This design was run with modified .lib files in place of the original ASAP7 PDK's. Gate delays, capacitances and power were changed (see the excerpt below), so these are not the results of the original ASAP7. The PDK's .lef, .gds and wire RC files are unchanged.

$ cat src/rtl/uart_tx_cfg.sv
// Configurable UART transmitter with a small TX FIFO; each frame runs with the
// format and baud divisor that were in effect when its byte left the FIFO.
module uart_tx_cfg #(
  parameter int unsigned FIFO_DEPTH = 4,
  parameter int unsigned DIV_W      = 16
) (
  input  logic                          clk,
  input  logic                          rst,
  input  logic [DIV_W-1:0]              cfg_div,
  input  logic [1:0]                    cfg_data_bits,
  input  logic [1:0]                    cfg_parity,
  input  logic                          cfg_stop2,
  input  logic                          wr_valid,
  output logic                          wr_ready,
  input  logic [7:0]                    byte_in,
  output logic                          tx_serial,
  output logic                          busy,
  output logic [$clog2(FIFO_DEPTH):0]   fifo_level
);

  localparam int unsigned AW = $clog2(FIFO_DEPTH);
  localparam int unsigned LW = AW + 1;

  typedef enum logic [2:0] {IDLE, START, DATA, PARITY, STOP} state_t;

  state_t           r_state;
  state_t           w_next;
  logic             w_load;
  logic             w_push;
  logic             w_tick;
  logic             w_last_data;
  logic             w_last_stop;
  logic [7:0]       w_head;
  logic [7:0]       w_mask;

  logic [7:0]       r_mem [FIFO_DEPTH];
  logic [AW-1:0]    r_wr_ptr;
  logic [AW-1:0]    r_rd_ptr;
  logic [LW-1:0]    r_level;

  logic [DIV_W-1:0] r_div;
  logic [DIV_W-1:0] r_cnt;
  logic [1:0]       r_bits;
  logic             r_par_en;
  logic             r_par_bit;
  logic             r_stop2;
  logic [7:0]       r_data;
  logic [2:0]       r_bit_idx;
  logic             r_tx;

  assign wr_ready    = (r_level != LW'(FIFO_DEPTH));
  assign w_push      = wr_valid && wr_ready;
  assign w_head      = r_mem[r_rd_ptr];
  assign w_tick      = (r_cnt == '0);
  assign w_last_data = (r_bit_idx == (3'(r_bits) + 3'd4));
  assign w_last_stop = (r_bit_idx[0] == r_stop2);
  assign busy        = (r_state != IDLE) || (r_level != '0);
  assign fifo_level  = r_level;
  assign tx_serial   = r_tx;

  // Data-length mask: bits above the frame length never reach the line or the parity.
  always_comb begin
    w_mask = 8'hFF;
    case (cfg_data_bits)
      2'd0:    w_mask = 8'h1F;
      2'd1:    w_mask = 8'h3F;
      2'd2:    w_mask = 8'h7F;
      default: w_mask = 8'hFF;
    endcase
  end

  always_ff @(posedge clk) begin
    if (rst) r_state <= IDLE;
    else     r_state <= w_next;
  end

  // Next state; w_load pops the FIFO head and latches the frame configuration.
  always_comb begin
    w_next = r_state;
    w_load = 1'b0;
    case (r_state)
      IDLE: begin
        if (r_level != '0) begin
          w_next = START;
          w_load = 1'b1;
        end
      end
      START:  if (w_tick) w_next = DATA;
      DATA:   if (w_tick && w_last_data) w_next = r_par_en ? PARITY : STOP;
      PARITY: if (w_tick) w_next = STOP;
      STOP: begin
        if (w_tick && w_last_stop) begin
          if (r_level != '0) begin
            w_next = START;
            w_load = 1'b1;
          end else begin
            w_next = IDLE;
          end
        end
      end
      default: w_next = IDLE;
    endcase
  end

  always_ff @(posedge clk) begin
    if (!rst && w_push) r_mem[r_wr_ptr] <= byte_in;
  end

  always_ff @(posedge clk) begin
    if (rst) begin
      r_wr_ptr <= '0;
      r_rd_ptr <= '0;
      r_level  <= '0;
    end else begin
      if (w_push) r_wr_ptr <= r_wr_ptr + AW'(1);
      if (w_load) r_rd_ptr <= r_rd_ptr + AW'(1);
      r_level <= r_level + LW'(w_push) - LW'(w_load);
    end
  end

  // Frame registers, bit-period down-counter and bit index (restarts on every state change).
  always_ff @(posedge clk) begin
    if (rst) begin
      r_div     <= '0;
      r_cnt     <= '0;
      r_bits    <= '0;
      r_par_en  <= 1'b0;
      r_par_bit <= 1'b0;
      r_stop2   <= 1'b0;
      r_data    <= '0;
      r_bit_idx <= '0;
    end else if (w_load) begin
      r_div     <= cfg_div;
      r_cnt     <= cfg_div;
      r_bits    <= cfg_data_bits;
      r_par_en  <= (cfg_parity == 2'd1) || (cfg_parity == 2'd2);
      r_par_bit <= (^(w_head & w_mask)) ^ (cfg_parity == 2'd2);
      r_stop2   <= cfg_stop2;
      r_data    <= w_head & w_mask;
      r_bit_idx <= '0;
    end else if (r_state != IDLE) begin
      if (w_tick) begin
        r_cnt     <= r_div;
        r_bit_idx <= (w_next != r_state) ? 3'd0 : r_bit_idx + 3'd1;
      end else begin
        r_cnt <= r_cnt - DIV_W'(1);
      end
    end
  end

  always_ff @(posedge clk) begin
    if (rst) begin
      r_tx <= 1'b1;
    end else begin
      case (r_state)
        START:   r_tx <= 1'b0;
        DATA:    r_tx <= r_data[r_bit_idx];
        PARITY:  r_tx <= r_par_bit;
        default: r_tx <= 1'b1;
      endcase
    end
  end

endmodule

$ cat config.mk
export PLATFORM = asap7
export DESIGN_NAME = uart_tx_cfg
export DESIGN_NICKNAME = d
export VERILOG_FILES = /design/src/rtl/uart_tx_cfg.sv
export SDC_FILE = /design/constraint.sdc
export NUM_CORES = 1
export LEC_CHECK = 0
export ABC_CLOCK_PERIOD_IN_PS = 660
export BC_NLDM_LIB_FILES = /design/modified/asap7sc7p5t_AO_RVT_FF_nldm_211120.lib /design/modified/asap7sc7p5t_INVBUF_RVT_FF_nldm_220122.lib /design/modified/asap7sc7p5t_OA_RVT_FF_nldm_211120.lib /design/modified/asap7sc7p5t_SIMPLE_RVT_FF_nldm_211120.lib /design/modified/asap7sc7p5t_SEQ_RVT_FF_nldm_220123.lib
export BUFFER_PORTS_ARGS = -buffer_cell BUFx2_ASAP7_75t_R
export CAP_MARGIN = 10
export CORE_UTILIZATION = 45
export CORNER = BC
export DETAILED_ROUTE_END_ITERATION = 8
export PLACE_DENSITY_LB_ADDON = 0.2
export RECOVER_POWER = 100
export SLEW_MARGIN = 10
export SYNTH_ARGS = -nofsm -noshare
export SYNTH_HDL_FRONTEND = slang
export SYNTH_SLANG_ARGS = --single-unit
export TNS_END_PERCENT = 5
$ cat constraint.sdc
# times in ps, capacitances in fF
create_clock -name clk -period 660 [get_ports clk]
set_input_delay 33 -clock clk [delete_from_list [all_inputs] [get_ports clk]]
set_output_delay 33 -clock clk [all_outputs]
set_load 3 [all_outputs]
$ cat asap7_excerpts/config.mk
# Excerpt of asap7/config.mk
# A value set with ?= is a default, which the design's own settings replace.
export DONT_USE_CELLS          = *x1p*_ASAP7* *xp*_ASAP7*
export DONT_USE_CELLS          += SDF* ICG*
export MIN_ROUTING_LAYER       ?= M2
export MIN_CLK_ROUTING_LAYER   ?= M4
export MAX_ROUTING_LAYER       ?= M7
$ cat asap7_excerpts/tech.lef
# Excerpt of asap7/lef/asap7_tech_1x_201209.lef
LAYER M1
  TYPE ROUTING ;
  DIRECTION VERTICAL ;
  PITCH 0.036 ;
  WIDTH 0.018 ;
END M1
LAYER M2
  TYPE ROUTING ;
  DIRECTION HORIZONTAL ;
  WIDTH 0.018 ;
  PITCH 0.045 0.036 ;
END M2
LAYER M3
  TYPE ROUTING ;
  DIRECTION VERTICAL ;
  PITCH 0.036 ;
  WIDTH 0.018 ;
END M3
LAYER M4
  TYPE ROUTING ;
  DIRECTION HORIZONTAL ;
  PITCH 0.048 ;
  WIDTH 0.024 ;
END M4
LAYER M5
  TYPE ROUTING ;
  DIRECTION VERTICAL ;
  PITCH 0.048 ;
  WIDTH 0.024 ;
END M5
LAYER M6
  TYPE ROUTING ;
  DIRECTION HORIZONTAL ;
  PITCH 0.064 ;
  WIDTH 0.032 ;
END M6
LAYER M7
  TYPE ROUTING ;
  DIRECTION VERTICAL ;
  PITCH 0.064 ;
  WIDTH 0.032 ;
  TYPE ROUTING ;
  DIRECTION VERTICAL ;
END M7
# Excerpt of asap7/lef/asap7sc7p5t_28_R_1x_220121a.lef
SITE asap7sc7p5t
  CLASS CORE ;
  SIZE 0.054 BY 0.270 ;
END asap7sc7p5t
$ cat asap7_excerpts/setRC.tcl
# Excerpt of asap7/setRC.tcl
# Resistance in kohm and capacitance in fF, per um of wire. Final timing uses extracted values instead.
set_layer_rc -layer M2 -resistance 4.62311E-02 -capacitance 1.84542E-01
set_layer_rc -layer M3 -resistance 3.63251E-02 -capacitance 1.53955E-01
set_layer_rc -layer M4 -resistance 2.03083E-02 -capacitance 1.89434E-01
set_layer_rc -layer M5 -resistance 1.93005E-02 -capacitance 1.71593E-01
set_layer_rc -layer M6 -resistance 1.18619E-02 -capacitance 1.76146E-01
set_layer_rc -layer M7 -resistance 1.25311E-02 -capacitance 1.47030E-01
set_wire_rc -signal -resistance 3.23151E-02 -capacitance 1.73323E-01
set_wire_rc -clock -resistance 5.13971E-02 -capacitance 1.44549E-01
$ cat asap7_excerpts/modified/cells.lib
/* Modified .lib (not the original ASAP7 values) */
/* Excerpt of the modified library that the flow read. Cells: for some kinds of gate, the type with
   the most instances after synthesis of the first run. Some cells of the worst setup path after
   layout of the first run are included. Delay tables are given for some arcs of that path, cut to
   the rows and columns near its slews and loads. Where several tables fit an arc's edges, the
   slowest sets its delay; tables that set no delay on this path are left out. Further tables are
   examples, with their first few index points only. All files have the units and conditions of the
   first. Other cells, attributes and tables are omitted. */
/* /design/modified/asap7sc7p5t_AO_RVT_FF_nldm_211120.lib (modified) */
library (asap7sc7p5t_AO_RVT_FF_nldm_211120) {
  delay_model : table_lookup;
  capacitive_load_unit (1,ff);
  leakage_power_unit : "1pW";
  time_unit : "1ps";
  voltage_unit : "1V";
  nom_voltage : 0.77;
  lu_table_template (delay_template_7x7_x1) {
    variable_1 : input_net_transition;
    variable_2 : total_output_net_capacitance;
  }
  power_lut_template (power_template_7x7_x1) {
    variable_1 : input_transition_time;
    variable_2 : total_output_net_capacitance;
  }
  cell (AO21x1_ASAP7_75t_R) {
    area : 0.08748;
    leakage_power () {
      value : 140.246;
    }
    pin (Y) {
      direction : output;
      function : "(A1 * A2) + (B)";
      internal_power () {
        related_pin : "B";
        when : "(!A1 * !A2)";
        rise_power (power_template_7x7_x1) {
          index_1 ("5, 10");
          index_2 ("0.72, 1.44, 2.88");
          values ( \
            "0.134528, 0.140857, 0.146345", \
            "0.128069, 0.133276, 0.138957" \
          );
        }
      }
    }
    pin (A1) {
      direction : input;
      capacitance : 0.477406;
      rise_capacitance : 0.477406;
      fall_capacitance : 0.47093;
    }
    pin (A2) {
      direction : input;
      capacitance : 0.488313;
      rise_capacitance : 0.488313;
      fall_capacitance : 0.488181;
    }
    pin (B) {
      direction : input;
      capacitance : 0.488537;
      rise_capacitance : 0.48265;
      fall_capacitance : 0.488537;
    }
  }
  cell (AO31x2_ASAP7_75t_R) {
    area : 0.23328;
    pin (Y) {
      direction : output;
      function : "(A1 * A2 * A3) + (B)";
      timing () {
        related_pin : "A1";
        timing_sense : positive_unate;
        timing_type : combinational;
        cell_fall (delay_template_7x7_x1) {
          index_1 ("20, 40, 80");
          index_2 ("5.76, 11.52, 23.04");
          values ( \
            "21.6884, 28.4701, 41.6575", \
            "24.534, 31.421, 44.7126", \
            "28.5997, 35.6434, 48.9223" \
          );
        }
      }
    }
    pin (A1) {
      direction : input;
      capacitance : 0.95219;
      rise_capacitance : 0.939585;
      fall_capacitance : 0.95219;
    }
    pin (A2) {
      direction : input;
      capacitance : 0.891406;
      rise_capacitance : 0.891406;
      fall_capacitance : 0.890143;
    }
    pin (A3) {
      direction : input;
      capacitance : 0.883652;
      rise_capacitance : 0.883652;
      fall_capacitance : 0.882443;
    }
    pin (B) {
      direction : input;
      capacitance : 0.766898;
      rise_capacitance : 0.766898;
      fall_capacitance : 0.766373;
    }
  }
}
/* /design/modified/asap7sc7p5t_INVBUF_RVT_FF_nldm_220122.lib (modified) */
library (asap7sc7p5t_INVBUF_RVT_FF_nldm_211120) {
  lu_table_template (delay_template_7x7_x1) {
    variable_1 : input_net_transition;
    variable_2 : total_output_net_capacitance;
  }
  cell (BUFx2_ASAP7_75t_R) {
    area : 0.0729;
    leakage_power () {
      value : 193.962;
    }
    pin (Y) {
      direction : output;
      function : "A";
      timing () {
        related_pin : "A";
        timing_sense : positive_unate;
        timing_type : combinational;
        cell_rise (delay_template_7x7_x1) {
          index_1 ("5, 10, 20");
          index_2 ("1.44, 2.88, 5.76");
          values ( \
            "14.2446, 16.8118, 21.3641", \
            "15.9563, 18.5169, 23.0719", \
            "18.9895, 21.5342, 26.0777" \
          );
        }
      }
    }
    pin (A) {
      direction : input;
      capacitance : 0.432782;
      rise_capacitance : 0.432782;
      fall_capacitance : 0.43253;
    }
  }
  cell (INVx1_ASAP7_75t_R) {
    area : 0.04374;
    leakage_power () {
      value : 37.5086;
    }
    pin (Y) {
      direction : output;
      function : "!A";
      timing () {
        related_pin : "A";
        timing_sense : negative_unate;
        timing_type : combinational;
        cell_rise (delay_template_7x7_x1) {
          index_1 ("5, 10");
          index_2 ("0.72, 1.44, 2.88");
          values ( \
            "3.65512, 5.04493, 7.76641", \
            "4.69528, 6.22841, 8.93762" \
          );
        }
      }
    }
    pin (A) {
      direction : input;
      capacitance : 0.519624;
      rise_capacitance : 0.519595;
      fall_capacitance : 0.519624;
    }
  }
}
/* /design/modified/asap7sc7p5t_OA_RVT_FF_nldm_211120.lib (modified) */
library (asap7sc7p5t_OA_RVT_FF_nldm_211120) {
  lu_table_template (delay_template_7x7_x1) {
    variable_1 : input_net_transition;
    variable_2 : total_output_net_capacitance;
  }
  power_lut_template (power_template_7x7_x1) {
    variable_1 : input_transition_time;
    variable_2 : total_output_net_capacitance;
  }
  cell (OA211x2_ASAP7_75t_R) {
    area : 0.11664;
    leakage_power () {
      value : 109.87;
    }
    pin (Y) {
      direction : output;
      function : "(A1 * B * C) + (A2 * B * C)";
      timing () {
        related_pin : "A1";
        timing_sense : positive_unate;
        timing_type : combinational;
        cell_rise (delay_template_7x7_x1) {
          index_1 ("5, 10");
          index_2 ("1.44, 2.88");
          values ( \
            "17.2295, 19.7967", \
            "18.493, 20.9751" \
          );
        }
      }
      internal_power () {
        related_pin : "C";
        when : "(!A1 * A2 * B)";
        rise_power (power_template_7x7_x1) {
          index_1 ("5, 10, 20");
          index_2 ("1.44, 2.88, 5.76");
          values ( \
            "0.16931, 0.173736, 0.180548", \
            "0.16774, 0.172016, 0.178887", \
            "0.165791, 0.169403, 0.171511" \
          );
        }
      }
    }
    pin (A1) {
      direction : input;
      capacitance : 0.530343;
      rise_capacitance : 0.525906;
      fall_capacitance : 0.530343;
    }
    pin (A2) {
      direction : input;
      capacitance : 0.559011;
      rise_capacitance : 0.558666;
      fall_capacitance : 0.559011;
    }
    pin (B) {
      direction : input;
      capacitance : 0.428277;
      rise_capacitance : 0.428277;
      fall_capacitance : 0.421685;
    }
    pin (C) {
      direction : input;
      capacitance : 0.438316;
      rise_capacitance : 0.438316;
      fall_capacitance : 0.430359;
    }
  }
}
/* /design/modified/asap7sc7p5t_SIMPLE_RVT_FF_nldm_211120.lib (modified) */
library (asap7sc7p5t_SIMPLE_RVT_FF_nldm_250407) {
  lu_table_template (delay_template_7x7) {
    variable_1 : input_net_transition;
    variable_2 : total_output_net_capacitance;
  }
  cell (AND2x2_ASAP7_75t_R) {
    area : 0.08748;
    cell_leakage_power : 113.323;
    leakage_power () {
      value : 113.323;
    }
    pin (Y) {
      direction : output;
      function : "(A * B)";
    }
    pin (A) {
      direction : input;
      capacitance : 0.565527;
      rise_capacitance : 0.565527;
      fall_capacitance : 0.554236;
    }
    pin (B) {
      direction : input;
      capacitance : 0.577011;
      rise_capacitance : 0.576139;
      fall_capacitance : 0.577011;
    }
  }
  cell (AND5x1_ASAP7_75t_R) {
    area : 0.11664;
    pin (Y) {
      direction : output;
      function : "(A * B * C * D * E)";
      timing () {
        related_pin : "E";
        timing_sense : positive_unate;
        timing_type : combinational;
        cell_fall (delay_template_7x7) {
          index_1 ("10, 20");
          index_2 ("5.76, 11.52");
          values ( \
            "36.5055, 52.5671", \
            "40.5546, 56.6002" \
          );
        }
      }
    }
    pin (A) {
      direction : input;
      capacitance : 0.565781;
      rise_capacitance : 0.563914;
      fall_capacitance : 0.565781;
    }
    pin (B) {
      direction : input;
      capacitance : 0.521039;
      rise_capacitance : 0.521039;
      fall_capacitance : 0.510908;
    }
    pin (C) {
      direction : input;
      capacitance : 0.519626;
      rise_capacitance : 0.519626;
      fall_capacitance : 0.508592;
    }
    pin (D) {
      direction : input;
      capacitance : 0.519304;
      rise_capacitance : 0.519304;
      fall_capacitance : 0.507665;
    }
    pin (E) {
      direction : input;
      capacitance : 0.560405;
      rise_capacitance : 0.560405;
      fall_capacitance : 0.547897;
    }
  }
  cell (FAx1_ASAP7_75t_R) {
    area : 0.20412;
    cell_leakage_power : 286.497;
    leakage_power () {
      value : 286.497;
    }
    pin (CON) {
      direction : output;
      function : "(!A * !B) + (!A * !CI) + (!B * !CI)";
      timing () {
        related_pin : "B";
        timing_sense : negative_unate;
        timing_type : combinational;
        when : "(!A * CI)";
        cell_rise (delay_template_7x7) {
          index_1 ("40, 80");
          index_2 ("0.72, 1.44, 2.88");
          values ( \
            "19.5969, 23.276, 29.593", \
            "25.3553, 30.0973, 38.2262" \
          );
        }
      }
    }
    pin (SN) {
      direction : output;
      function : "(A * B * !CI) + (A * !B * CI) + (!A * B * CI) + (!A * !B * !CI)";
    }
    pin (A) {
      direction : input;
      capacitance : 1.81852;
      rise_capacitance : 1.81852;
      fall_capacitance : 1.81685;
    }
    pin (B) {
      direction : input;
      capacitance : 1.99536;
      rise_capacitance : 1.99245;
      fall_capacitance : 1.99536;
    }
    pin (CI) {
      direction : input;
      capacitance : 1.46965;
      rise_capacitance : 1.46765;
      fall_capacitance : 1.46965;
    }
  }
  cell (NAND2x1_ASAP7_75t_R) {
    area : 0.08748;
    cell_leakage_power : 138.013;
    leakage_power () {
      value : 138.013;
    }
    pin (Y) {
      direction : output;
      function : "(!A) + (!B)";
      timing () {
        related_pin : "B";
        timing_sense : negative_unate;
        timing_type : combinational;
        cell_rise (delay_template_7x7) {
          index_1 ("10, 20, 40");
          index_2 ("23.04, 46.08");
          values ( \
            "84.5817, 160.665", \
            "88.9633, 165.133", \
            "97.7907, 174.025" \
          );
        }
      }
    }
    pin (A) {
      direction : input;
      capacitance : 0.884764;
      rise_capacitance : 0.884764;
      fall_capacitance : 0.857154;
    }
    pin (B) {
      direction : input;
      capacitance : 0.886051;
      rise_capacitance : 0.884731;
      fall_capacitance : 0.886051;
    }
  }
  cell (NOR2x1_ASAP7_75t_R) {
    area : 0.08748;
    cell_leakage_power : 46.7904;
    leakage_power () {
      value : 46.7904;
    }
    pin (Y) {
      direction : output;
      function : "(!A * !B)";
      timing () {
        related_pin : "A";
        timing_sense : negative_unate;
        timing_type : combinational;
        cell_fall (delay_template_7x7) {
          index_1 ("160, 320");
          index_2 ("1.44, 2.88");
          values ( \
            "36.6111, 47.4363", \
            "48.8465, 62.9731" \
          );
        }
      }
    }
    pin (A) {
      direction : input;
      capacitance : 0.81708;
      rise_capacitance : 0.789563;
      fall_capacitance : 0.81708;
    }
    pin (B) {
      direction : input;
      capacitance : 0.828143;
      rise_capacitance : 0.828143;
      fall_capacitance : 0.826673;
    }
  }
  cell (OR3x1_ASAP7_75t_R) {
    area : 0.08748;
    cell_leakage_power : 108.482;
    leakage_power () {
      value : 108.482;
    }
    pin (Y) {
      direction : output;
      function : "(A) + (B) + (C)";
      timing () {
        related_pin : "A";
        timing_sense : positive_unate;
        timing_type : combinational;
        cell_rise (delay_template_7x7) {
          index_1 ("5, 10, 20");
          index_2 ("0.72, 1.44");
          values ( \
            "7.589, 9.17024", \
            "8.65807, 10.2413", \
            "10.1183, 11.7244" \
          );
        }
      }
    }
    pin (A) {
      direction : input;
      capacitance : 0.692917;
      rise_capacitance : 0.692917;
      fall_capacitance : 0.691615;
    }
    pin (B) {
      direction : input;
      capacitance : 0.649978;
      rise_capacitance : 0.637548;
      fall_capacitance : 0.649978;
    }
    pin (C) {
      direction : input;
      capacitance : 0.685044;
      rise_capacitance : 0.671153;
      fall_capacitance : 0.685044;
    }
  }
  cell (XNOR2x2_ASAP7_75t_R) {
    area : 0.16038;
    cell_leakage_power : 246.984;
    leakage_power () {
      value : 246.984;
    }
    pin (Y) {
      direction : output;
      function : "(A * B) + (!A * !B)";
      timing () {
        related_pin : "B";
        timing_sense : non_unate;
        timing_type : combinational;
        cell_rise (delay_template_7x7) {
          index_1 ("5, 10");
          index_2 ("1.44, 2.88");
          values ( \
            "21.7, 24.1322", \
            "23.2704, 25.6951" \
          );
        }
      }
    }
    pin (A) {
      direction : input;
      capacitance : 0.974016;
      rise_capacitance : 0.968247;
      fall_capacitance : 0.974016;
    }
    pin (B) {
      direction : input;
      capacitance : 0.912906;
      rise_capacitance : 0.912906;
      fall_capacitance : 0.826395;
    }
  }
}
/* /design/modified/asap7sc7p5t_SEQ_RVT_FF_nldm_220123.lib (modified) */
library (asap7sc7p5t_SEQ_RVT_FF_nldm_220123) {
  lu_table_template (delay_template_7x7) {
    variable_1 : input_net_transition;
    variable_2 : total_output_net_capacitance;
  }
  power_lut_template (passive_power_template_7x1) {
    variable_1 : input_transition_time;
  }
  cell (DFFHQNx1_ASAP7_75t_R) {
    area : 0.2916;
    leakage_power () {
      value : 272.763;
    }
    pin (QN) {
      direction : output;
      function : "IQN";
      timing () {
        related_pin : "CLK";
        timing_sense : non_unate;
        timing_type : rising_edge;
        cell_fall (delay_template_7x7) {
          index_1 ("5, 10, 20");
          index_2 ("2.88, 5.76, 11.52");
          values ( \
            "31.1741, 37.8191, 48.9023", \
            "32.3212, 38.9655, 50.0377", \
            "34.3537, 41.0001, 52.095" \
          );
        }
      }
    }
    pin (CLK) {
      direction : input;
      capacitance : 0.381067;
      rise_capacitance : 0.377738;
      fall_capacitance : 0.381067;
      internal_power () {
        when : "(!D * !QN)";
        fall_power (passive_power_template_7x1) {
          index_1 ("5, 10");
          values ( \
            "0.540154, 0.535794" \
          );
        }
      }
    }
    pin (D) {
      direction : input;
      capacitance : 0.453585;
      rise_capacitance : 0.453585;
      fall_capacitance : 0.452057;
    }
    ff (IQN,IQNN) {
      clocked_on : "CLK";
      next_state : "!D";
    }
  }
}
The following results are with the modified .lib, not the original.
== Cells and area after synthesis of the first run, for the excerpt's cell types ==
{| class="wikitable"
|+ Instances and area
! cell !! number !! total area (um2)
|-
| DFFHQNx1 || 93 || 27.119
|-
| AO21x1 || 66 || 5.774
|-
| NOR2x1 || 51 || 4.461
|-
| OA211x2 || 49 || 5.715
|-
| NAND2x1 || 40 || 3.499
|-
| INVx1 || 37 || 1.618
|-
| BUFx2 || 28 || 2.041
|-
| AND2x2 || 21 || 1.837
|-
| OR3x1 || 18 || 1.575
|-
| XNOR2x2 || 13 || 2.085
|-
| AO31x2 || 1 || 0.233
|-
| FAx1 || 1 || 0.204
|-
| AND5x1 || 1 || 0.117
|-
| types not in the excerpt (25) || 133 || 17.015
|-
| all cells || 552 || 73.294
|}

== Slew, load and delay along the final worst setup path of the first run ==
Loads are pin plus wire capacitance. Wire resistance can move a delay away from a plain table lookup.

* Path kind: register to register
* Clock arrival at the launching flip-flop: 50.7 ps

{| class="wikitable"
|+ Arc by arc
! cell !! pins !! edges !! input wire delay (ps) !! input transition (ps) !! fanout !! load (fF) !! cell delay (ps)
|-
| DFFHQNx1 || CLK->QN || rise->fall || 0.0 || 19.0 || 6 || 4.61 || 38.0
|-
| AND4x1 || A->Y || fall->fall || 0.2 || 26.0 || 3 || 2.37 || 23.5
|-
| AND5x1 || E->Y || fall->fall || 0.2 || 17.5 || 11 || 9.02 || 47.7
|-
| AO31x2 || A1->Y || fall->fall || 1.9 || 60.2 || 12 || 7.67 || 28.7
|-
| NAND2x1 || B->Y || fall->rise || 0.2 || 23.1 || 53 || 41.91 || 148.3
|-
| NOR2x1 || A->Y || rise->fall || 11.2 || 342.0 || 1 || 2.03 || 56.5
|-
| FAx1 || B->CON || fall->rise || 0.1 || 73.6 || 1 || 1.04 || 26.5
|-
| XNOR2x2 || B->Y || rise->fall || 0.1 || 32.9 || 1 || 1.01 || 30.6
|-
| XNOR2x2 || B->Y || fall->rise || 0.1 || 8.2 || 1 || 0.59 || 21.3
|-
| AND2x2 || B->Y || rise->rise || 0.0 || 6.8 || 1 || 0.56 || 16.1
|}

* Arrival time: 501.9 ps
* Data required time: 704.4 ps
* Slack: 202.5 ps

The following results are with the modified .lib, not the original.
==> impl_results.html, run 1 <==
<table>
<tr><th>Metric</th><th>Value</th></tr>
<tr><th colspan="2">Drt</th></tr>
<tr><td>Via count</td><td>4,670</td></tr>
<tr><td>First-pass DRT Iterations</td><td>4</td></tr>
<tr><td>Number of nets still failing antenna checks after routing</td><td>0</td></tr>
<tr><td>DRC violation count after routing</td><td>0</td></tr>
<tr><td>Via/cell ratio</td><td>about 7</td></tr>
<tr><td>WL M4</td><td>~66 µm</td></tr>
<tr><td>Routed WL per cell</td><td>1.90 µm</td></tr>
<tr><td>Sum of routed wire segments on M2</td><td>537 µm</td></tr>
<tr><td>Wire length after detailed routing</td><td>1270 µm</td></tr>
<tr><td>DRC violation total after the first TritonRoute iteration</td><td>119</td></tr>
<tr><td>M3 routed wirelength</td><td>609 µm</td></tr>
<tr><th colspan="2">Finish</th></tr>
<tr><td>Leading cell types in the layout, fill and taps excluded</td><td>93 x DFFHQNx1, 66 x AO21x1, 51 x NOR2x1</td></tr>
<tr><td>Most common cell after layout, fill and taps aside</td><td>DFFHQNx1</td></tr>
<tr><td>Ratio of cells with drive above 1 in the final layout</td><td>0.337</td></tr>
<tr><td>Number of nets in the layout</td><td>601</td></tr>
<tr><td>Growth of design area from synthesis to finish</td><td>5.43%</td></tr>
<tr><td>Share of the core filled with cells in the final layout</td><td>0.490</td></tr>
<tr><td>Diodes inserted</td><td>0</td></tr>
<tr><th colspan="2">Synthesis</th></tr>
<tr><td>Post-Syn Instances</td><td>552</td></tr>
<tr><td>Top flip-flop cell by instance count after synthesis</td><td>DFFHQNx1</td></tr>
<tr><td>Number of nets produced by synthesis</td><td>585</td></tr>
<tr><td>Number of warnings reported in the yosys synthesis log</td><td>1</td></tr>
<tr><td>Share of synthesized area occupied by flip-flops and latches</td><td>0.370</td></tr>
<tr><td>Flip-flop and latch count after synthesis</td><td>93</td></tr>
<tr><td>Post-synth ARST share</td><td>0</td></tr>
<tr><td>Synth unique cells</td><td>38</td></tr>
<tr><td>Combined area of all synthesized cells</td><td>73.3 µm²</td></tr>
<tr><td>Post-synthesis average cell area</td><td>0.133 µm²</td></tr>
<tr><th colspan="2">Global routing</th></tr>
<tr><td>Maximum number of pins on one net before global-route repair</td><td>54</td></tr>
<tr><td>Overall overflow remaining after global route</td><td>0</td></tr>
<tr><td>First-pass GRT wire length</td><td>2060 µm</td></tr>
<tr><td>Number of global-route vias before repair</td><td>4,412</td></tr>
<tr><td>Global-route usage over all layers</td><td>0.0743</td></tr>
<tr><th colspan="2">Pwr</th></tr>
<tr><td>Static leakage</td><td>0.0730 µW</td></tr>
<tr><td>Power density of the placed cells</td><td>14,600 nW/µm²</td></tr>
<tr><td>Maximum ir drop on the vdd rail</td><td>~2.8 mV</td></tr>
<tr><th colspan="2">Job</th></tr>
<tr><td>Max-cap violation count</td><td>0</td></tr>
<tr><th colspan="2">Floorplanning</th></tr>
<tr><td>Initial Utilization</td><td>0.465</td></tr>
<tr><td># IOs</td><td>38</td></tr>
<tr><td>Die footprint</td><td>between 200 and 250 µm²</td></tr>
<tr><td>Chip height</td><td>14.8 µm</td></tr>
<tr><td>Placement Rows</td><td>46</td></tr>
<tr><td>Die span in x</td><td>14.8 µm</td></tr>
<tr><td>Core area</td><td>158 µm²</td></tr>
<tr><th colspan="2">CTS</th></tr>
<tr><td>Setup Buffers After CTS</td><td>0</td></tr>
<tr><td>TritonCTS buffer count</td><td>9</td></tr>
<tr><td>CTS Sinks</td><td>93</td></tr>
<tr><td>Clock-pin slew on the worst setup and hold paths</td><td>19 ps</td></tr>
<tr><td>CTS root buf</td><td>BUFx4</td></tr>
<tr><td>Worst skew pair latency</td><td>about 51 ps</td></tr>
<tr><td>CTS tree</td><td>done</td></tr>
<tr><td>Clk buf depth</td><td>2</td></tr>
<tr><td>Cts repair resizes</td><td>0</td></tr>
<tr><td>Number of H-tree levels</td><td>3</td></tr>
<tr><th colspan="2">Run status</th></tr>
<tr><td>Failing checks</td><td>max-slew violations</td></tr>
<tr><td>Outcome</td><td>finished with violations</td></tr>
<tr><th colspan="2">STA</th></tr>
<tr><td>Number of max-slew violations in the final report</td><td>54</td></tr>
<tr><td>Final count of hold timing violations</td><td>0</td></tr>
<tr><td>Final Skew</td><td>2.58 ps</td></tr>
<tr><td>Clock period minus worst slack</td><td>between 400 and 500 ps</td></tr>
<tr><td>Remaining max-slew budget at the tightest pin</td><td>-0.0689</td></tr>
<tr><td>Final critical-path share of the clock period</td><td>0.693</td></tr>
<tr><td>Achievable clock frequency</td><td>2190 MHz</td></tr>
<tr><td>Final setup fails</td><td>0</td></tr>
<tr><td>Setup repair after global routing missed its margin</td><td>false</td></tr>
<tr><td>TNS Setup</td><td>0 ps</td></tr>
<tr><td>Final worst-path setup slack</td><td>202 ps</td></tr>
<tr><td>Pin slew with the least headroom to its limit</td><td>approximately 340 ps</td></tr>
<tr><th colspan="2">Critical path</th></tr>
<tr><td>Sort of element at the start of the critical path</td><td>register</td></tr>
<tr><td>CP Data Arrival Time</td><td>502 ps</td></tr>
<tr><td>Critical path required time</td><td>704 ps</td></tr>
<tr><td>Endpoint kind of the worst setup timing path</td><td>register</td></tr>
<tr><td>Worst-path fanout max</td><td>53</td></tr>
<tr><td>Type of the worst setup path</td><td>register to register</td></tr>
<tr><th colspan="2">Placement</th></tr>
<tr><td>Global placer's final weighted congestion</td><td>between 0.5 and 0.6</td></tr>
<tr><td>HPWL reported at the end of detailed placement</td><td>896 µm</td></tr>
<tr><td>Port-buffer cells</td><td>37</td></tr>
<tr><td>Placement-stage worst setup slack</td><td>~290 ps</td></tr>
<tr><th colspan="2">Min path</th></tr>
<tr><td>Path class of the lowest-slack min-delay path</td><td>input port to register</td></tr>
</table>
registers in the layout, summed over array words and instances, names as in the netlist, 2 cells and up, named ones only:
register and flops:
fifo_level 3, r_bit_idx 3, r_bits 2, r_cnt 16
r_data 8, r_div 16, r_mem 32, r_rd_ptr 2
r_state 3, r_wr_ptr 2
power by group:
part / leakage, µW / switching, µW / total (µW) / internal, µW
Combinational: 0.0441 / 289 / 680 / 391
Sequential: 0.0264 / 75.1 / 356 / 281
Clock: 0.00245 / 56.8 / 92.6 / 35.8
path summary, 6_finish.rpt:
path                         start                  endpoint  slack (ps)  cells after the start
min                     cfg_div[1]     r_div[1]$_SDFFE_PP0P_           3                      3
max          r_cnt[8]$_SDFFE_PP0P_  fifo_level[2]$_SDFF_PP0_         202                      9
max reg2reg  r_cnt[8]$_SDFFE_PP0P_  fifo_level[2]$_SDFF_PP0_         202                      9
min reg2reg  r_div[4]$_SDFFE_PP0P_     r_div[4]$_SDFFE_PP0P_          31                      1
synth_stat cells (3+ instances only):
| cell | count | area share |
|---|---|---|
| OR3x1 | 18 | 0.021 |
| XNOR2x2 | 13 | 0.028 |
| INVx1 | 37 | 0.022 |
| OA21x2 | 11 | 0.015 |
| BUFx3 | 10 | 0.012 |
| XOR2x2 | 9 | 0.020 |
| DFFHQNx1 | 93 | 0.37 |
| OR2x2 | 12 | 0.014 |
| BUFx2 | 28 | 0.028 |
| BUFx6f | 3 | 0.0060 |
| NOR2x1 | 51 | 0.061 |
| AO211x2 | 8 | 0.025 |
| AND2x2 | 21 | 0.025 |
| OA211x2 | 49 | 0.078 |
| OAI21x1 | 7 | 0.011 |
| AOI21x1 | 10 | 0.016 |
| NAND2x1 | 40 | 0.048 |
| AO21x1 | 66 | 0.079 |
| AOI211x1 | 15 | 0.036 |
| AND3x1 | 18 | 0.021 |
| AND2x4 | 4 | 0.0080 |
| AND4x1 | 8 | 0.011 |
cells by family (layout without fill, tap and decap cells):
kind of cell / count (synthesis) / count (layout) / share of synthesized area
AOI/OAI and AO/OA: 173 / 173 / 0.275
xor gates and xnor gates: 23 / 23 / 0.0505
adders and majority gates: 1 / 1 / 0.00278
buffers and inverters: 79 / 100 / 0.0686
DFF: 93 / 93 / 0.370
and+or+nand+nor: 183 / 183 / 0.233
layer usage:
layer	GRT usage	share of wire
M7	0	0
M6	0	0
M5	0.0323	0.042
M4	0.0173	0.052
M3	0.146	0.48
M2	0.167	0.42
stage by stage:
stage	hold slack [ps]	total power (µW)	instances	cell area, µm²
2_1_floorplan	29.4	992	552	73.3
3_3_place_gp	30.6	1030	640	75.3
3_5_place_dp	30.8	1030	640	75.3
4_1_cts	0.683	1130	664	77.5
5_1_grt	0.0214	1180	665	77.3
6_report	3.05	1130	665	77.3
layout make-up:
type	count	area, µm²
fill	819	80.3
multi-input combinational	380	40.9
sequential	93	27.1
timing repair buffer	46	3.35
tap	92	2.68
inverter	38	1.68
clock buffer	13	1.39
clock inverter	3	0.204
what timing repair did:
action / in CTS / in global routing
hold endpoints to repair: 30 / 1
setup endpoints to repair: 0 / 0
hold buffers: 8 / 1
critical path, cell delays in order, from the launching register on:
cell	delay [ps]
DFFHQNx1	38
AND4x1	23
AND5x1	48
AO31x2	29
NAND2x1	148
NOR2x1	56
FAx1	26
XNOR2x2	31
XNOR2x2	21
AND2x2	16
Power figures use the tool's default switching activity.
==> inputs of run 2 (changes only) <==
- ABC_CLOCK_PERIOD_IN_PS: 660 -> 415
- clock period: 660 -> 415 ps (I/O delays scaled with it)
The following results are with the modified .lib, not the original.
==> impl_results.html, run 2 (synthesis gave the netlist of run 1 again) <==
<table>
<tr><th>Metric</th><th>Value</th></tr>
<tr><th colspan="2">Critical path</th></tr>
<tr><td>CP Data Arrival Time</td><td>405 ps (-97 ps)</td></tr>
<tr><td>Buffers plus inverters on the worst setup path</td><td>0 (unchanged)</td></tr>
<tr><td>Endpoint kind of the worst setup timing path</td><td>register</td></tr>
<tr><td>Critical path's slowest cell</td><td>AND5x1</td></tr>
<tr><td>Beginning of the critical path</td><td>r_cnt[8]$_SDFFE_PP0P_</td></tr>
<tr><td>Startpoint of the worst register-to-register path</td><td>r_cnt[8]$_SDFFE_PP0P_</td></tr>
<tr><td>Sort of element at the start of the critical path</td><td>register</td></tr>
<tr><td>Critical path required time</td><td>460 ps (-245 ps)</td></tr>
<tr><td>Largest stage delay on the critical path</td><td>64 ps (-84 ps)</td></tr>
<tr><td>Crit path cell chain</td><td>AND4x1 &gt; AND5x1 &gt; AO31x2 &gt; AND2x4 &gt; XNOR2x2 &gt; OR2x2 &gt; FAx1 &gt; XNOR2x2 &gt; XNOR2x2 &gt; AND2x2</td></tr>
<tr><td>Cell mode on critical path</td><td>XNOR2x2</td></tr>
<tr><td>Logic depth of the worst register-to-register path</td><td>10 (+1)</td></tr>
<tr><td>Cell type group with the largest total delay on the critical path</td><td>simple AND/OR/NAND/NOR gates</td></tr>
<tr><td>RR Endpoint</td><td>fifo_level[2]$_SDFF_PP0_</td></tr>
<tr><td>Type of the worst setup path</td><td>register to register</td></tr>
<tr><td>Worst-path fanout max</td><td>26 (-51%)</td></tr>
<tr><td>Reg2reg setup slack</td><td>55 ps (-148 ps)</td></tr>
<tr><th colspan="2">Pwr</th></tr>
<tr><td>Power density of the placed cells</td><td>22,500 nW/µm² (+54%)</td></tr>
<tr><td>Switching power as a share of total power</td><td>0.376 (+0.00288)</td></tr>
<tr><td>Share of total power in the clock network</td><td>0.087 (+0.005)</td></tr>
<tr><td>Register share of total power</td><td>0.316 (about the same)</td></tr>
<tr><td>Static leakage</td><td>0.0764 µW (+4.6%)</td></tr>
<tr><td>Cell internal power dissipation</td><td>1120 µW (+58%)</td></tr>
<tr><td>Net switching power</td><td>674 µW (+60%)</td></tr>
<tr><td>Maximum ir drop on the vdd rail</td><td>4.38 mV (+57%)</td></tr>
<tr><td>Comb power frac</td><td>0.597 (-0.005)</td></tr>
<tr><th colspan="2">Finish</th></tr>
<tr><td>Ratio of cells with drive above 1 in the final layout</td><td>0.369 (+0.0326)</td></tr>
<tr><td>Flip-flop count of the largest register after layout</td><td>32 (unchanged)</td></tr>
<tr><td>Number of nets in the layout</td><td>629 (+4.7%)</td></tr>
<tr><td>Most common cell after layout, fill and taps aside</td><td>DFFHQNx1</td></tr>
<tr><td>Registers with the highest flip-flop counts</td><td>r_mem x32, r_cnt x16, r_div x16</td></tr>
<tr><td>Top reg by flops</td><td>r_mem</td></tr>
<tr><td>Leading cell types in the layout, fill and taps excluded</td><td>93 x DFFHQNx1, 75 x BUFx2, 66 x AO21x1</td></tr>
<tr><td>Diodes inserted</td><td>0 (unchanged)</td></tr>
<tr><td>Filler cell count</td><td>799 (-2.4%)</td></tr>
<tr><td>Growth of design area from synthesis to finish</td><td>8.53%</td></tr>
<tr><td>Share of the core filled with cells in the final layout</td><td>0.505 (+0.0144)</td></tr>
<tr><th colspan="2">CTS</th></tr>
<tr><td>CTS Sinks</td><td>93 (unchanged)</td></tr>
<tr><td>Clk buf depth</td><td>2 (unchanged)</td></tr>
<tr><td>CTS tree</td><td>done</td></tr>
<tr><td>CTS root buf</td><td>BUFx4</td></tr>
<tr><td>Number of H-tree levels</td><td>3 (unchanged)</td></tr>
<tr><td>Clock-pin slew on the worst setup and hold paths</td><td>20 ps (about the same)</td></tr>
<tr><td>Worst skew pair latency</td><td>51 ps (about the same)</td></tr>
<tr><td>TritonCTS buffer count</td><td>9 (unchanged)</td></tr>
<tr><th colspan="2">STA</th></tr>
<tr><td>Final Skew</td><td>2.97 ps (+0.391 ps)</td></tr>
<tr><td>Final hold slack</td><td>3.97 ps (+0.921 ps)</td></tr>
<tr><td>Setup repair after global routing missed its margin</td><td>false</td></tr>
<tr><td>Number of max-slew violations in the final report</td><td>0 (-100%)</td></tr>
<tr><td>Final count of hold timing violations</td><td>0 (unchanged)</td></tr>
<tr><td>Final setup fails</td><td>0 (unchanged)</td></tr>
<tr><td>Clock period minus worst slack</td><td>360 ps (-97.3 ps)</td></tr>
<tr><td>Final critical-path share of the clock period</td><td>0.868 (+0.175)</td></tr>
<tr><td>Pin slew with the least headroom to its limit</td><td>128 ps (-214 ps)</td></tr>
<tr><td>Achievable clock frequency</td><td>2780 MHz (+27%)</td></tr>
<tr><td>Remaining max-slew budget at the tightest pin</td><td>0.599 (+0.668)</td></tr>
<tr><td>TNS Setup</td><td>0 ps (unchanged)</td></tr>
<tr><th colspan="2">Global routing</th></tr>
<tr><td>Global-route usage over all layers</td><td>0.0748 (+0.000539)</td></tr>
<tr><td>First-pass GRT wire length</td><td>2080 µm (+0.92%)</td></tr>
<tr><td>Overall overflow remaining after global route</td><td>0 (unchanged)</td></tr>
<tr><td>Grt M4 use</td><td>0.0179 (+0.000553)</td></tr>
<tr><td>Busiest grt layer</td><td>M2</td></tr>
<tr><td>Maximum number of pins on one net before global-route repair</td><td>30 (-44%)</td></tr>
<tr><td>M3 routing resource usage after global routing</td><td>0.148 (+0.00142)</td></tr>
<tr><td>M2 usage</td><td>0.172 (+0.00569)</td></tr>
<tr><td>Number of global-route vias before repair</td><td>4,501 (+2.0%)</td></tr>
<tr><th colspan="2">Drt</th></tr>
<tr><td>Via/cell ratio</td><td>7.01 (-0.22%)</td></tr>
<tr><td>WL M4</td><td>76 µm (+15%)</td></tr>
<tr><td>Number of nets still failing antenna checks after routing</td><td>0 (unchanged)</td></tr>
<tr><td>Routed WL per cell</td><td>1.87 µm (-2.0%)</td></tr>
<tr><td>DRC violation count after routing</td><td>0 (unchanged)</td></tr>
<tr><td>Wire length after detailed routing</td><td>1290 µm (+2.1%)</td></tr>
<tr><td>Via count</td><td>4,856 (+4.0%)</td></tr>
<tr><td>DRC violation total after the first TritonRoute iteration</td><td>94 (-21%)</td></tr>
<tr><td>M3 routed wirelength</td><td>622 µm (+2.1%)</td></tr>
<tr><td>Sum of routed wire segments on M2</td><td>556 µm (+3.5%)</td></tr>
<tr><td>First-pass DRT Iterations</td><td>4 (unchanged)</td></tr>
<tr><th colspan="2">Run status</th></tr>
<tr><td>Outcome</td><td>finished clean</td></tr>
<tr><th colspan="2">Min path</th></tr>
<tr><td>Worst Hold End</td><td>r_div[7]$_SDFFE_PP0P_</td></tr>
<tr><td>Worst hold path cell count</td><td>4 (+1)</td></tr>
<tr><td>Path class of the lowest-slack min-delay path</td><td>input port to register</td></tr>
<tr><td>Start point of the worst hold path</td><td>cfg_div[7]</td></tr>
<tr><th colspan="2">Job</th></tr>
<tr><td>Max-cap violation count</td><td>0 (unchanged)</td></tr>
<tr><th colspan="2">Placement</th></tr>
<tr><td>HPWL reported at the end of detailed placement</td><td>907 µm (+1.3%)</td></tr>
<tr><td>Port-buffer cells</td><td>37 (unchanged)</td></tr>
<tr><td>Global placer's final weighted congestion</td><td>0.546 (+0.57%)</td></tr>
<tr><th colspan="2">Floorplanning</th></tr>
<tr><td>Placement Rows</td><td>46 (unchanged)</td></tr>
<tr><td>Core area</td><td>158 µm² (unchanged)</td></tr>
<tr><td>Die footprint</td><td>218 µm² (unchanged)</td></tr>
<tr><td>Chip height</td><td>14.8 µm (unchanged)</td></tr>
<tr><td>Initial Utilization</td><td>0.465 (unchanged)</td></tr>
<tr><td>Die span in x</td><td>14.8 µm (unchanged)</td></tr>
<tr><td># IOs</td><td>38 (unchanged)</td></tr>
</table>
run 2: changes by cell type in the layout (fill, tap and decap cells not counted), sizes merged:
cell and delta:
BUF +28
run 2: per-stage QoR:
step	worst slack [ps]	instances	cell area, µm²	total power [µW]
6_report	54.8	693	79.5	1790
2_1_floorplan	122	552	73.3	1580
3_3_place_gp	77.3	643	75.6	1640
3_5_place_dp	71.2	643	75.6	1640
4_1_cts	72.8	691	79.6	1800
5_1_grt	44.0	693	79.5	1860
run 2: power by group through the flow:
stage                     registers [µW]  logic, µW  clock network, µW
after floorplan                      538       1040                  0
after global placement               577       1060                  0
after detailed placement             578       1070                  0
after CTS                            568       1080                158
after global routing                 577       1120                165
final                                567       1070                155
run 2: routing by layer:
layer | vias up | share of wire
M3 | 190 | 0.48
M4 | 39 | 0.059
M7 | - | 0
M1 | 1989 | -
M5 | 0 | 0.029
M6 | 0 | 0
M2 | 2638 | 0.43
run 2: area by class of cell:
class	instances	area, µm²	share of cell area
clock inverters	3	0.190	0.00238
flip-flops and latches	93	27.1	0.341
repair buffers	74	5.41	0.0680
inverters	38	1.68	0.0211
well taps	92	2.68	0.0337
clock buffers	13	1.50	0.0189
multi-input cells	380	41.0	0.515
run 2: repair_timing:
item / 4_1_cts / 5_1_grt
resized for setup: 0 / 0
setup buffers: 0 / 0
hold endpoints to repair: 55 / 6
hold buffers: 32 / 2
run 2: tightest hold or removal path, cell delays in order:
cell,delay (ps)
BUFx2,13
NAND2x1,12
OA21x2,12
NOR2x1,7
run 2: worst max-delay path by stage:
stage,slack (ps),cells after the start,endpoint
CTS,73,10,fifo_level[2]$_SDFF_PP0_
detailed placement,71,10,fifo_level[2]$_SDFF_PP0_
global placement,77,10,fifo_level[2]$_SDFF_PP0_
floorplan,122,13,fifo_level[2]$_SDFF_PP0_
global route,44,10,fifo_level[2]$_SDFF_PP0_
finish,55,10,fifo_level[2]$_SDFF_PP0_
==> inputs of run 3 (changes only) <==
- ABC_CLOCK_PERIOD_IN_PS: 415 -> 320
- clock period: 415 -> 320 ps (I/O delays scaled with it)
The following results are with the modified .lib, not the original.
==> impl_results.html, run 3 (synthesis gave the netlist of run 1 again) <==
<table>
<tr><th>Metric</th><th>Value</th></tr>
<tr><th colspan="2">Global routing</th></tr>
<tr><td>Global-route usage over all layers</td><td>0.0776 (+0.00277)</td></tr>
<tr><td>Number of global-route vias before repair</td><td>4,731 (+5.1%)</td></tr>
<tr><td>Maximum number of pins on one net before global-route repair</td><td>53 (+77%)</td></tr>
<tr><td>First-pass GRT wire length</td><td>2170 µm (+4.2%)</td></tr>
<tr><td>Overall overflow remaining after global route</td><td>0 (unchanged)</td></tr>
<tr><th colspan="2">Critical path</th></tr>
<tr><td>Reg2reg setup slack</td><td>20 ps (-35 ps)</td></tr>
<tr><td>Worst-path fanout max</td><td>52 (+100%)</td></tr>
<tr><td>Sort of element at the start of the critical path</td><td>register</td></tr>
<tr><td>CP Data Arrival Time</td><td>351 ps (-54 ps)</td></tr>
<tr><td>Type of the worst setup path</td><td>register to register</td></tr>
<tr><td>Critical path required time</td><td>371 ps (-88 ps)</td></tr>
<tr><td>Endpoint kind of the worst setup timing path</td><td>register</td></tr>
<tr><th colspan="2">CTS</th></tr>
<tr><td>Number of H-tree levels</td><td>3 (unchanged)</td></tr>
<tr><td>CTS tree</td><td>done</td></tr>
<tr><td>Clk buf depth</td><td>2 (unchanged)</td></tr>
<tr><td>TritonCTS buffer count</td><td>9 (unchanged)</td></tr>
<tr><td>CTS root buf</td><td>BUFx4</td></tr>
<tr><td>CTS Sinks</td><td>93 (unchanged)</td></tr>
<tr><td>Clock-pin slew on the worst setup and hold paths</td><td>21 ps (+2 ps)</td></tr>
<tr><td>Worst skew pair latency</td><td>52 ps (about the same)</td></tr>
<tr><th colspan="2">STA</th></tr>
<tr><td>Remaining max-slew budget at the tightest pin</td><td>0.650 (+0.0516)</td></tr>
<tr><td>Final critical-path share of the clock period</td><td>0.937 (+0.0687)</td></tr>
<tr><td>Number of max-slew violations in the final report</td><td>0 (unchanged)</td></tr>
<tr><td>Final worst-path setup slack</td><td>20.3 ps (-34.5 ps)</td></tr>
<tr><td>Final count of hold timing violations</td><td>0 (unchanged)</td></tr>
<tr><td>Pin slew with the least headroom to its limit</td><td>112 ps (-16.5 ps)</td></tr>
<tr><td>Clock period minus worst slack</td><td>300 ps (-60.5 ps)</td></tr>
<tr><td>Final setup fails</td><td>0 (unchanged)</td></tr>
<tr><td>Achievable clock frequency</td><td>3340 MHz (+20%)</td></tr>
<tr><td>TNS Setup</td><td>0 ps (unchanged)</td></tr>
<tr><td>Final Skew</td><td>3.49 ps (+0.522 ps)</td></tr>
<tr><td>Setup repair after global routing missed its margin</td><td>false</td></tr>
<tr><th colspan="2">Pwr</th></tr>
<tr><td>Power density of the placed cells</td><td>28,900 nW/µm² (+28%)</td></tr>
<tr><td>Share of total power in the clock network</td><td>0.099 (+0.012)</td></tr>
<tr><td>Register share of total power</td><td>0.309 (-0.007)</td></tr>
<tr><td>Maximum ir drop on the vdd rail</td><td>7.87 mV (+80%)</td></tr>
<tr><td>Switching power as a share of total power</td><td>0.377 (+0.00177)</td></tr>
<tr><td>Static leakage</td><td>0.0796 µW (+4.2%)</td></tr>
<tr><td>Cell internal power dissipation</td><td>1480 µW (+32%)</td></tr>
<tr><td>Net switching power</td><td>897 µW (+33%)</td></tr>
<tr><td>Comb power frac</td><td>0.592 (-0.005)</td></tr>
<tr><th colspan="2">Floorplanning</th></tr>
<tr><td># IOs</td><td>38 (unchanged)</td></tr>
<tr><td>Chip height</td><td>14.8 µm (unchanged)</td></tr>
<tr><td>Core area</td><td>158 µm² (unchanged)</td></tr>
<tr><td>Placement Rows</td><td>46 (unchanged)</td></tr>
<tr><td>Die span in x</td><td>14.8 µm (unchanged)</td></tr>
<tr><td>Die footprint</td><td>218 µm² (unchanged)</td></tr>
<tr><td>Initial Utilization</td><td>0.465 (unchanged)</td></tr>
<tr><th colspan="2">Finish</th></tr>
<tr><td>Ratio of cells with drive above 1 in the final layout</td><td>0.391 (+0.0216)</td></tr>
<tr><td>Most common cell after layout, fill and taps aside</td><td>DFFHQNx1</td></tr>
<tr><td>Diodes inserted</td><td>0 (unchanged)</td></tr>
<tr><td>Registers with the highest flip-flop counts</td><td>r_mem x32, r_cnt x16, r_div x16</td></tr>
<tr><td>Top reg by flops</td><td>r_mem</td></tr>
<tr><td>Number of nets in the layout</td><td>652 (+3.7%)</td></tr>
<tr><td>Growth of design area from synthesis to finish</td><td>12.1%</td></tr>
<tr><td>Leading cell types in the layout, fill and taps excluded</td><td>93 x DFFHQNx1, 92 x BUFx2, 66 x AO21x1</td></tr>
<tr><td>Flip-flop count of the largest register after layout</td><td>32 (unchanged)</td></tr>
<tr><th colspan="2">Drt</th></tr>
<tr><td>Wire length after detailed routing</td><td>1320 µm (+2.2%)</td></tr>
<tr><td>M3 routed wirelength</td><td>633 µm (+1.8%)</td></tr>
<tr><td>Routed WL per cell</td><td>1.85 µm (-1.0%)</td></tr>
<tr><td>Number of nets still failing antenna checks after routing</td><td>0 (unchanged)</td></tr>
<tr><td>Via/cell ratio</td><td>6.94 (-0.90%)</td></tr>
<tr><td>DRC violation total after the first TritonRoute iteration</td><td>80 (-15%)</td></tr>
<tr><td>First-pass DRT Iterations</td><td>3 (-1)</td></tr>
<tr><td>Via count</td><td>4,972 (+2.4%)</td></tr>
<tr><td>Sum of routed wire segments on M2</td><td>567 µm (+2.0%)</td></tr>
<tr><td>DRC violation count after routing</td><td>0 (unchanged)</td></tr>
<tr><td>WL M4</td><td>88 µm (+16%)</td></tr>
<tr><th colspan="2">Min path</th></tr>
<tr><td>Path class of the lowest-slack min-delay path</td><td>input port to register</td></tr>
<tr><th colspan="2">Run status</th></tr>
<tr><td>Outcome</td><td>finished clean</td></tr>
<tr><th colspan="2">Placement</th></tr>
<tr><td>HPWL reported at the end of detailed placement</td><td>913 µm (+0.68%)</td></tr>
<tr><td>Global placer's final weighted congestion</td><td>0.509 (-6.8%)</td></tr>
<tr><td>Port-buffer cells</td><td>37 (unchanged)</td></tr>
<tr><td>Placement-stage worst setup slack</td><td>39.4 ps (-31.8 ps)</td></tr>
<tr><th colspan="2">Job</th></tr>
<tr><td>Max-cap violation count</td><td>0 (unchanged)</td></tr>
</table>
## run 3: cell count changes in the layout (fill, tap and decap cells not counted), moves of 2 or more
cell and delta:
BUFx3 +3, NAND2x2 -2, NAND2x1 +2, BUFx2 +17, INVx5 +2
## run 3: final cells by class
class	instances	area (µm²)
flip-flops and latches	93	27.1
fillers	836	75.5
clock inverters	5	0.933
inverters	38	1.68
repair buffers	97	7.20
well taps	92	2.68
clock buffers	11	1.56
multi-input cells	380	41.0
## run 3: power by group through the flow
stage	clock, µW	sequential, µW	combinational [µW]
6_report	235	735	1410
5_1_grt	251	748	1470
3_5_place_dp	0	749	1400
3_3_place_gp	0	747	1390
4_1_cts	240	736	1420
2_1_floorplan	0	698	1350
## run 3: path summary, 6_finish.rpt
path,start,to,cells past startpoint
worst max-delay path,r_cnt[8]$_SDFFE_PP0P_,r_cnt[6]$_SDFFE_PP0P_,9
worst min-delay path,cfg_data_bits[1],r_bits[1]$_SDFFE_PP0P_,3
worst max register to register,r_cnt[8]$_SDFFE_PP0P_,r_cnt[6]$_SDFFE_PP0P_,9
worst min register to register,r_div[1]$_SDFFE_PP0P_,r_div[1]$_SDFFE_PP0P_,1
## run 3: what timing repair did
action,in CTS,in global routing
gates resized for setup,0,0
hold endpoints to repair,64,0
hold buffers,51,0
setup buffers,0,0
## run 3: worst max-delay path, cell delays in order, from the launching register on
cell	delay [ps]
DFFHQNx1	40
AND4x1	37
AND5x2	38
AO31x2	18
BUFx2	26
NAND2x1	17
BUFx6f	31
OA211x2	39
AO21x1	16
OA211x2	19
## run 3: layer usage
metal / track usage / part of all wire
M7: 0 / 0
M6: 0 / 0
M5: 0.0194 / 0.024
M4: 0.0253 / 0.067
M3: 0.154 / 0.48
M2: 0.179 / 0.43
## run 3: metrics by stage
step | utilization | total power [µW] | instance area [µm²] | hold WS (ps) | std cells
after global routing | 0.521 | 2470 | 82.1 | 1.09 | 716
after CTS | 0.523 | 2390 | 82.4 | 1.94 | 716
after detailed placement | 0.483 | 2150 | 76.2 | 30.4 | 649
after floorplan | - | 2050 | 73.3 | 21.0 | 552
final | 0.521 | 2380 | 82.1 | 4.33 | 716
after global placement | 0.483 | 2130 | 76.2 | 30.5 | 649
